$ cat config.mk
export PLATFORM = ihp-sg13g2
export DESIGN_NAME = instr_loader
export DESIGN_NICKNAME = d
export VERILOG_FILES = /design/src/rtl/instr_loader.sv
export SDC_FILE = /design/constraint.sdc
export NUM_CORES = 1
export LEC_CHECK = 0
export ABC_CLOCK_PERIOD_IN_PS = 1800
export BUFFER_PORTS_ARGS = -buffer_cell sg13g2_buf_2
export CAP_MARGIN = 20
export CORE_MARGIN = 20
export CORE_UTILIZATION = 25
export CTS_CLUSTER_SIZE = 8
export DETAILED_ROUTE_END_ITERATION = 10
export GPL_TIMING_DRIVEN = 0
export PLACE_DENSITY = 0.39
export SKIP_CTS_REPAIR_TIMING = 1
export SLEW_MARGIN = 0
export SYNTH_ARGS = -nofsm -noshare
export SYNTH_HDL_FRONTEND = slang
export SYNTH_SLANG_ARGS = --single-unit
$ cat constraint.sdc
create_clock -name clk -period 1.8 [get_ports clk]
set_input_delay 0.09 -clock clk [delete_from_list [all_inputs] [get_ports clk]]
set_output_delay 0.09 -clock clk [all_outputs]
set_load 0.02 [all_outputs]
$ cat src/rtl/instr_loader.sv
`default_nettype none
// ============================================================================
//  Module      : instr_loader
//  Description : Byte-stream instruction loader. Receives a 16-bit little-
//                endian word count N followed by N little-endian 4-byte
//                instruction words and writes each word into instruction
//                memory at consecutive word addresses. The processor is held
//                in reset for the duration of the session.
//                Optional feature macro: INSTR_LOADER_CHECKSUM_EN
//                  When defined, a 4-byte little-endian trailer is accepted
//                  after the payload and compared with the mod-2^32 sum of
//                  all written words.
//  Revision    : 1.0 - initial release
// ============================================================================
module instr_loader #(
    parameter int WIDTH      = 32,
    parameter int ADDR_WIDTH = 10
) (
    input  logic                  clk,
    input  logic                  rst,
    input  logic                  start,
    input  logic [7:0]            byte_in,
    input  logic                  byte_valid,
    output logic                  byte_ready,
    output logic                  mem_we,
    output logic [ADDR_WIDTH-1:0] mem_addr,
    output logic [WIDTH-1:0]      mem_wdata,
    output logic                  cpu_hold,
    output logic                  busy,
    output logic                  done,
    output logic                  error,
    output logic [15:0]           word_count
);

    localparam logic [2:0] S_IDLE    = 3'd0;
    localparam logic [2:0] S_LEN_LO  = 3'd1;
    localparam logic [2:0] S_LEN_HI  = 3'd2;
    localparam logic [2:0] S_PAYLOAD = 3'd3;
    localparam logic [2:0] S_WRITE   = 3'd4;
    localparam logic [2:0] S_CHECK   = 3'd5;
    localparam logic [2:0] S_DONE    = 3'd6;
    localparam logic [2:0] S_ERR     = 3'd7;

    // Memory capacity in words; wide enough that the shift never overflows.
    localparam logic [32:0] C_CAPACITY = 33'd1 << ADDR_WIDTH;

    logic [2:0]  state_q,      state_d;
    logic [15:0] len_q,        len_d;
    logic [15:0] word_count_q, word_count_d;
    logic [1:0]  byte_idx_q,   byte_idx_d;
    logic [31:0] word_q,       word_d;

    logic        xfer;
    logic [15:0] count_inc;
    logic [15:0] len_full;

`ifdef INSTR_LOADER_CHECKSUM_EN
    logic [31:0] sum_q, sum_d;
    logic [31:0] trailer;
`endif

    // Handshake and helper values shared by the next-state logic.
    assign xfer      = byte_valid & byte_ready;
    assign count_inc = word_count_q + 16'd1;
    assign len_full  = {byte_in, len_q[7:0]};

`ifdef INSTR_LOADER_CHECKSUM_EN
    // Complete trailer as seen on the cycle its last byte is accepted.
    assign trailer = {byte_in, word_q[23:0]};
`endif

    // Next-state and datapath update for the load session.
    always_comb begin
        state_d      = state_q;
        len_d        = len_q;
        word_count_d = word_count_q;
        byte_idx_d   = byte_idx_q;
        word_d       = word_q;
`ifdef INSTR_LOADER_CHECKSUM_EN
        sum_d        = sum_q;
`endif
        case (state_q)
            S_IDLE, S_DONE, S_ERR: begin
                if (start) begin
                    state_d      = S_LEN_LO;
                    len_d        = 16'd0;
                    word_count_d = 16'd0;
                    byte_idx_d   = 2'd0;
                    word_d       = 32'd0;
`ifdef INSTR_LOADER_CHECKSUM_EN
                    sum_d        = 32'd0;
`endif
                end
            end
            S_LEN_LO: begin
                if (xfer) begin
                    len_d[7:0] = byte_in;
                    state_d    = S_LEN_HI;
                end
            end
            S_LEN_HI: begin
                if (xfer) begin
                    len_d[15:8] = byte_in;
                    // A count of exactly the capacity is legal; one more is not.
                    if ({17'd0, len_full} > C_CAPACITY) begin
                        state_d = S_ERR;
                    end else if (len_full == 16'd0) begin
                        state_d = S_CHECK;
                    end else begin
                        state_d = S_PAYLOAD;
                    end
                end
            end
            S_PAYLOAD: begin
                if (xfer) begin
                    word_d[{byte_idx_q, 3'b000} +: 8] = byte_in;
                    byte_idx_d = byte_idx_q + 2'd1;
                    if (byte_idx_q == 2'd3) begin
                        state_d = S_WRITE;
                    end
                end
            end
            S_WRITE: begin
                // Address for this write is the count before incrementing.
                word_count_d = count_inc;
`ifdef INSTR_LOADER_CHECKSUM_EN
                sum_d        = sum_q + word_q;
`endif
                if (count_inc == len_q) begin
                    state_d = S_CHECK;
                end else begin
                    state_d = S_PAYLOAD;
                end
            end
            S_CHECK: begin
`ifdef INSTR_LOADER_CHECKSUM_EN
                // Trailer bytes reuse the word assembly register and index.
                if (xfer) begin
                    word_d[{byte_idx_q, 3'b000} +: 8] = byte_in;
                    byte_idx_d = byte_idx_q + 2'd1;
                    if (byte_idx_q == 2'd3) begin
                        state_d = (trailer == sum_q) ? S_DONE : S_ERR;
                    end
                end
`else
                state_d = S_DONE;
`endif
            end
            default: begin
                state_d = S_IDLE;
            end
        endcase
    end

    // State registers with synchronous active-low reset.
    always_ff @(posedge clk) begin
        if (!rst) begin
            state_q      <= S_IDLE;
            len_q        <= 16'd0;
            word_count_q <= 16'd0;
            byte_idx_q   <= 2'd0;
            word_q       <= 32'd0;
`ifdef INSTR_LOADER_CHECKSUM_EN
            sum_q        <= 32'd0;
`endif
        end else begin
            state_q      <= state_d;
            len_q        <= len_d;
            word_count_q <= word_count_d;
            byte_idx_q   <= byte_idx_d;
            word_q       <= word_d;
`ifdef INSTR_LOADER_CHECKSUM_EN
            sum_q        <= sum_d;
`endif
        end
    end

    // Outputs are decoded directly from the registered state and datapath.
    assign busy       = (state_q != S_IDLE) && (state_q != S_DONE) && (state_q != S_ERR);
    assign cpu_hold   = busy;
    assign done       = (state_q == S_DONE);
    assign error      = (state_q == S_ERR);
    assign mem_we     = (state_q == S_WRITE);
    assign mem_addr   = ADDR_WIDTH'(word_count_q);
    assign mem_wdata  = WIDTH'(word_q);
    assign word_count = word_count_q;
`ifdef INSTR_LOADER_CHECKSUM_EN
    assign byte_ready = (state_q == S_LEN_LO) || (state_q == S_LEN_HI) ||
                        (state_q == S_PAYLOAD) || (state_q == S_CHECK);
`else
    assign byte_ready = (state_q == S_LEN_LO) || (state_q == S_LEN_HI) ||
                        (state_q == S_PAYLOAD);
`endif

endmodule
`default_nettype wire

==> run metrics, run 1 <==
max-fanout violation count=1; area grow syn2layout=27.5%; count of unique library cells instantiated by Yosys=41; worst setup margin=0.138 ns; Core Area=0.0295 sq mm; clock slew seen by the registers of the worst setup and hold paths=0.03 ns; CP top delay family=simple AND/OR/NAND/NOR gates; Port Buffers=66; clk sink count=69; non-filler instance count after layout=674; row cnt=45; number of diodes=0; worst-path fanout max=8; clk root buf=buf_8; DRT iter0 DRCs=178; Avg WL per Cell=28.9 um; die area=0.0457 sq mm; register area=0.00338 sq mm; most frequent cells in the layout=89 x buf_2, 69 x dfrbpq_1, 69 x tiehi, 63 x nor2_1, 49 x buf_1; Yosys top cell by area=dfrbpq_1; wirelength, routed=19500 um; Worst Path Required=1.96 ns; die height=214 um; post-synth top area share=44.7%; Max IR drop VDD=9.01 mV; Most Frequent Cell on Critical Path=buf_2; slew at the pin closest to its max-slew limit=0.323 ns; arrival time at the worst endpoint=1.82 ns; Setup WS pre-CTS=0.0770 ns; synth top area cells=dfrbpq_1 45%, nor2_1 6.0%, a22oi_1 4.9%; Initial DRT Pass Iterations=4; largest net degree at the start of global routing=17; reg2reg path depth=10; CP max stage cell=dfrbpq_1; yosys warns=1; commonest non-fill, non-tap cell in the layout=buf_2; fin crit share=92.3%; worst hold start=byte_in[7]; num ports=76; violations in the final reports=max-fanout violations; first-pass GRT wire length=29100 um; setup slack, reg-to-reg=0.14 ns; Clock Skew=0.0179 ns; worst r2r src=word_count[0]$_SDFFE_PN0P_; Primary FF master, synth=dfrbpq_1; CTS H-tree depth=4; vias=3867; Mapped Area=0.00756 sq mm; Critical Path Source Type=flop; Final nets=677; Layout fillers=2009; Slew Limit Fails=0; RD Place Congestion=0.514; Final TNS setup=0 ns; HPWL after detailed placement=15100 um; Pwr per Cell Area=488 mW/mm^2; fraction of layout instances using a drive strength above 1=20.8%; clock latency on the worst-skew pair=0.31 ns; synthesis-stage register bit count=69; status=finished, violations left; post-synthesis sequential area ratio=44.7%; P_leak=1280 nW; antenna violations before repair=0; area of the multi-input gates=0.00341 sq mm; Final setup violation count=0; CP bufs+invs=4; final hold vios=0; antenna viol nets, final=0; syn avg cell area=15.4 sq um; cells along the critical path=buf_2 -> buf_1 -> nand3_1 -> buf_8 -> buf_2 -> or3_1 -> xnor2_1 -> a221oi_1 -> nand4_1 -> o21ai_1; Setup CP Type=flop to flop; TAP cells=0; cells after synthesis=490; DR vias/cell=5.74; slowest stage delay, CP=0.20 ns; total of max-cap violations=0; CTS Buf Count=17; hold endpoint=len_q[15]$_SDFFE_PN0P_; vias in the first global route=4017; drt drc=0; starting density of the core=25.6%; Hold Crit Class=input pin to flop; CTS tree=built; CTS max path bufs=2; Final Instance Area=0.00964 sq mm; worst reg2reg endpoint=state_q[2]$_SDFFE_PN0P_; crit end category=flop; RSZ-0062 raised after global routing=false; global route total overflow=0; Hold WS=0.139 ns; placed insts=645; dpl cell area=0.00880 sq mm; hold depth=3; Tot GR Track Use=5.88%; die width=214 um; max_slew headroom=87.1%; Fmax=602 MHz; Final min period=1.66 ns
## sequential cells by signal, summed over array words and instances, names as in the netlist
signal,count
byte_idx_q,2
mem_wdata,32
len_q,16
word_count,16
state_q,3
## worst max-delay path by stage
stage | to | cells past startpoint | start
2_1_floorplan | state_q[2]$_SDFFE_PN0P_ | 7 | word_count[7]$_SDFFE_PN0P_
3_3_place_gp | state_q[1]$_SDFFE_PN0P_ | 7 | word_count[6]$_SDFFE_PN0P_
3_5_place_dp | state_q[2]$_SDFFE_PN0P_ | 10 | word_count[0]$_SDFFE_PN0P_
4_1_cts | mem_we | 8 | state_q[2]$_SDFFE_PN0P_
5_1_grt | mem_we | 8 | state_q[2]$_SDFFE_PN0P_
6_report | state_q[2]$_SDFFE_PN0P_ | 10 | word_count[0]$_SDFFE_PN0P_
## metrics by stage
stage	util (%)	power, mW
after floorplan	-	2.57
after global placement	29.4	2.75
after detailed placement	29.9	2.78
after CTS	32.6	4.75
after global routing	32.7	4.90
final	32.7	4.71
## cells by family after synthesis
group,after synthesis,synth area share (%)
XOR/XNOR,16,3.07
AO/OA/AOI/OAI,113,15.3
multiplexers,7,1.73
flip-flops,69,44.7
other,1,0.0960
buffers and inverters,77,10.1
AND/OR/NAND/NOR,207,25.0
## metal layers
metal   vias up  GRT usage (%)  wire [um]
Metal3       68           10.1       9370
Metal5        -              0          0
Metal4        0              0        305
Metal1     2024              -          -
Metal2     1775           13.7       9810
## cell usage after synthesis, types with 2 or more instances
cell,count
a22oi_1,34
and2_1,16
nand3b_1,8
a21o_1,7
xnor2_1,11
a221oi_1,4
or3_1,3
buf_16,2
mux2_2,2
nor2_1,63
a21oi_1,34
xor2_1,5
buf_1,33
nand3_1,10
and3_1,3
mux2_1,5
dfrbpq_1,69
nor4_1,4
or4_1,2
nand2b_1,5
nor2b_1,10
buf_8,5
and3_2,2
nand4_1,15
buf_2,18
inv_1,13
buf_4,5
nor4_2,4
o21ai_1,30
a21oi_2,4
nor2_2,3
nand2_1,38
and4_1,2
nor3_1,13
nand2b_2,2
## area by class of cell
cell class	count	area share [%]
multi-input combinational	343	35.4
sequential	69	35.1
timing repair buffer	88	8.06
clock buffer	17	7.77
buffer	63	7.10
tie	69	5.20
inverter	14	0.809
clock inverter	11	0.621
## tightest hold or removal path: cells and delay by family
| family | cells | cell delay, ns |
|---|---|---|
| buffers and inverters | 1 | 0.16 |
| AO/OA/AOI/OAI | 1 | 0.06 |
| AND/OR/NAND/NOR | 1 | 0.09 |
## report_power, final
group	internal (mW)	total (mW)	switching (mW)
clock network	1.35	1.94	0.591
registers	2.13	2.15	0.0170
logic	0.212	0.621	0.409
total	3.69	4.71	1.02
No activity file was read; power rests on OpenSTA's default activity.
==> inputs of run 2 (changes only) <==
--- a/config.mk
+++ b/config.mk
@@ -5,7 +5,7 @@
 export SDC_FILE = /design/constraint.sdc
 export NUM_CORES = 1
 export LEC_CHECK = 0
-export ABC_CLOCK_PERIOD_IN_PS = 1800
+export ABC_CLOCK_PERIOD_IN_PS = 1530
 export BUFFER_PORTS_ARGS = -buffer_cell sg13g2_buf_2
 export CAP_MARGIN = 20
 export CORE_MARGIN = 20
==> constraint.sdc (replaced) <==
create_clock -name clk -period 1.53 [get_ports clk]
set_input_delay 0.0765 -clock clk [delete_from_list [all_inputs] [get_ports clk]]
set_output_delay 0.0765 -clock clk [all_outputs]
set_load 0.02 [all_outputs]
==> run metrics, run 2 (same netlist as run 1, synthesis figures left out) <==
commonest non-fill, non-tap cell in the layout=buf_2; Final min period=1.44 ns; dpl cell area=0.00880 sq mm; max_slew headroom=87.2%; Most Frequent Cell on Critical Path=buf_2; Clock Skew=0.0182 ns; violations in the final reports=max-fanout violations; num ports=76; DRT iter0 DRCs=194; arrival time at the worst endpoint=1.61 ns; placed insts=645; status=finished, violations left; TAP cells=0; Max IR drop VDD=7.04 mV; Setup CP Type=flop to flop; vias=3849; starting density of the core=25.6%; Initial DRT Pass Iterations=4; crit end category=flop; largest net degree at the start of global routing=17; CP max stage cell=dfrbpq_1; antenna viol nets, final=0; CTS tree=built; antenna violations before repair=0; number of diodes=0; Hold Crit Class=input pin to flop; clock latency on the worst-skew pair=0.31 ns; post-layout util=33.5%; CTS Buf Count=17; Avg WL per Cell=28.7 um; Tot GR Track Use=5.88%; slew at the pin closest to its max-slew limit=0.320 ns; CTS H-tree depth=4; die width=214 um; drt drc=0; Layout fillers=1992; fin crit share=94.3%; global route total overflow=0; RSZ-0062 raised after global routing=true; die area=0.0457 sq mm; DR vias/cell=5.61; final hold vios=0; clk root buf=buf_8; CTS max path bufs=2; most frequent cells in the layout=87 x buf_2, 69 x tiehi, 66 x dfrbpq_1, 60 x nor2_1, 51 x buf_1; cells along the critical path=buf_2 -> buf_2 -> buf_4 -> nor3_1 -> o21ai_1 -> and2_1 -> buf_2 -> buf_2 -> buf_4 -> nor3_1 -> nor3_1; Worst Path Required=1.70 ns; Pwr per Cell Area=566 mW/mm^2; area of the multi-input gates=0.00343 sq mm; Final TNS setup=0 ns; total of max-cap violations=0; first-pass GRT wire length=29100 um; Port Buffers=66; Slew Limit Fails=0; slowest stage delay, CP=0.17 ns; non-filler instance count after layout=686; setup slack, reg-to-reg=0.09 ns; register area=0.00339 sq mm; row cnt=45; Tot Pwr=5.60 mW; worst-path fanout max=8; max reg flops=32; P_leak=1270 nW; fraction of layout instances using a drive strength above 1=23.0%; clock slew seen by the registers of the worst setup and hold paths=0.03 ns; clk sink count=69; max-fanout violation count=1; vias in the first global route=4017; die height=214 um; Final nets=689; HPWL after detailed placement=15100 um; Final setup violation count=0; wirelength, routed=19700 um; area grow syn2layout=30.8%; Fmax=693 MHz; RD Place Congestion=0.514; Final Instance Area=0.00988 sq mm; Critical Path Source Type=flop; Core Area=0.0295 sq mm
## run 2: final cells by class
class / count / area share, %
Timing Repair Buffer: 101 / 9.78
Tie cell: 69 / 5.07
Clock buffer: 17 / 7.58
Inverter: 14 / 0.789
Buffer: 62 / 7.18
Clock inverter: 11 / 0.606
Multi-Input combinational cell: 343 / 34.7
Sequential cell: 69 / 34.3
## run 2: stage by stage
step	hold slack [ns]	worst slack (ns)
after floorplan	0.234	0.216
after global placement	0.276	0.0997
after detailed placement	0.276	-0.193
after CTS	-0.0577	-0.258
after global routing	0.114	-0.0111
final	0.116	0.0874
## run 2: report_power, final
group / switching, mW / internal (mW) / total, mW
Clock: 0.693 / 1.59 / 2.28
Combinational: 0.499 / 0.292 / 0.792
Sequential: 0.0201 / 2.50 / 2.52
Total: 1.21 / 4.38 / 5.60
## run 2: path summary, 6_finish.rpt
check | cells after the start | endpoint | startpoint
setup reg to reg | 11 | word_count[15]$_SDFFE_PN0P_ | state_q[2]$_SDFFE_PN0P_
hold / removal | 3 | len_q[15]$_SDFFE_PN0P_ | byte_in[7]
setup / recovery | 11 | word_count[15]$_SDFFE_PN0P_ | state_q[2]$_SDFFE_PN0P_
hold reg to reg | 2 | mem_wdata[0]$_SDFFE_PN0P_ | mem_wdata[0]$_SDFFE_PN0P_
## run 2: worst max-delay path, delay by kind of cell, from the launching register on
kind / cells / cell delay, ns
simple gates: 4 / 0.33
flops: 1 / 0.17
buf+inv: 6 / 0.74
compound gates: 1 / 0.10
## run 2: metal layers
metal	GRT usage [%]	wire length (um)	share of wire [%]	vias up
Metal4	0	233	1.2	0
Metal1	-	-	-	2047
Metal2	13.7	10100	51	1755
Metal5	0	0	0	-
Metal3	10.1	9350	47	47
==> inputs of run 3 (changes only) <==
--- a/config.mk
+++ b/config.mk
@@ -9,11 +9,11 @@
 export BUFFER_PORTS_ARGS = -buffer_cell sg13g2_buf_2
 export CAP_MARGIN = 20
 export CORE_MARGIN = 20
-export CORE_UTILIZATION = 25
+export CORE_UTILIZATION = 57
 export CTS_CLUSTER_SIZE = 8
 export DETAILED_ROUTE_END_ITERATION = 10
 export GPL_TIMING_DRIVEN = 0
-export PLACE_DENSITY = 0.39
+export PLACE_DENSITY = 0.82
 export SKIP_CTS_REPAIR_TIMING = 1
 export SLEW_MARGIN = 0
 export SYNTH_ARGS = -nofsm -noshare
==> run metrics, run 3 (same netlist as run 1, synthesis figures left out) <==
slowest stage delay, CP=0.18 ns; max-fanout violation count=1; Hold WS=0.0584 ns; Most Frequent Cell on Critical Path=buf_2; antenna viol nets, final=0; Critical Path Source Type=flop; slew at the pin closest to its max-slew limit=0.336 ns; CTS tree=built; crit end category=output pin; status=finished, violations left; clk sink count=69; Initial DRT Pass Iterations=4; worst setup margin=0.0119 ns; P_leak=255 nW; placed insts=645; Setup WS pre-CTS=-0.185 ns; Final min period=1.52 ns; violations in the final reports=max-fanout violations; routed wl Metal3=7150 um; die width=155 um; max_slew headroom=86.6%; Final TNS setup=0 ns; row cnt=29; CP Launch Point=state_q[2]$_SDFFE_PN0P_; arrival time at the worst endpoint=1.44 ns; total of max-cap violations=0; vias=3999; number of diodes=0; TAP cells=0; CP max stage cell=dfrbpq_1; commonest non-fill, non-tap cell in the layout=buf_2; CTS Buf Count=17; starting density of the core=60.1%; cells along the critical path=buf_2 -> buf_2 -> buf_2 -> nand2_2 -> inv_1 -> buf_2 -> buf_4 -> buf_2; die area=0.0241 sq mm; vias in the first global route=3848; Max IR drop VDD=11.3 mV; Hold Crit Class=input pin to flop; fin crit share=99.2%; worst r2r src=word_count[0]$_SDFFE_PN0P_; first-pass GRT wire length=24600 um; DRT iter0 DRCs=212; clock latency on the worst-skew pair=0.33 ns; Pwr per Cell Area=484 mW/mm^2; Tot GR Track Use=9.00%; Port Buffers=66; Metal4 wire length=871 um; final hold vios=0; die height=155 um; global route total overflow=0; most frequent cells in the layout=90 x buf_2, 69 x tiehi, 66 x dfrbpq_1, 61 x nor2_1, 50 x buf_1; num ports=76; CTS max path bufs=2; Core Area=0.0126 sq mm; Metal2 Wirelength=8180 um; worst-path fanout max=8; antenna violations before repair=0; Slew Limit Fails=0; non-filler instance count after layout=684; RSZ-0062 raised after global routing=true; Clock Skew=0.00296 ns; wirelength, routed=16200 um; fraction of layout instances using a drive strength above 1=22.5%; Setup CP Type=flop to output pin; Tot Pwr=4.58 mW; worst hold start=byte_in[7]; Final nets=687; CTS H-tree depth=4; area grow syn2layout=25.1%; clk root buf=buf_4; clock slew seen by the registers of the worst setup and hold paths=0.03 ns; Final setup violation count=0; Avg WL per Cell=23.7 um; drt drc=0; largest net degree at the start of global routing=17; max reg flops=32; Fmax=659 MHz; RD Place Congestion=0.539; DR vias/cell=5.85; Worst Path Required=1.45 ns; HPWL after detailed placement=12500 um
-- run 3: layout make-up --
cell class / count / area, sq um
Timing Repair Buffer: 99 / 911
Clock buffer: 17 / 392
Multi-Input combinational cell: 343 / 3420
Clock inverter: 11 / 59.9
Fill cell: 569 / 3120
Tie cell: 69 / 501
Sequential cell: 69 / 3390
Buffer: 62 / 709
Inverter: 14 / 78.0
-- run 3: worst paths after layout --
path                                end  slack (ns)  cells past startpoint
min reg2reg   mem_wdata[6]$_SDFFE_PN0P_        0.31                      2
max reg2reg     state_q[1]$_SDFFE_PN0P_        0.04                      9
min          mem_wdata[23]$_SDFFE_PN0P_        0.06                      3
max                              mem_we        0.01                      8
-- run 3: layer usage --
layer | track usage [%] | vias to the layer above | share of wire, %
Metal5 | 0 | - | 0.17
Metal4 | 0.154 | 4 | 5.4
Metal3 | 14.2 | 165 | 44
Metal2 | 22.7 | 1793 | 50
Metal1 | - | 2037 | -
-- run 3: through the flow --
| stage | cell area [sq um] | utilization [%] |
|---|---|---|
| 6_report | 9450 | 75.2 |
| 5_1_grt | 9450 | 75.2 |
| 4_1_cts | 9260 | 73.6 |
| 3_5_place_dp | 8800 | 70.0 |
| 3_3_place_gp | 8650 | 68.8 |
| 2_1_floorplan | 8050 | - |
-- run 3: report_power, final --
part           internal, mW  total [mW]  switching [mW]
combinational         0.273       0.735           0.462
clock                 0.809        1.32           0.513
sequential             2.50        2.52          0.0199
-- run 3: critical path, delay by kind of cell (launching register included) --
family        cells  cell delay [ns]
flops             1             0.18
buf+inv           7             0.81
simple gates      1             0.12
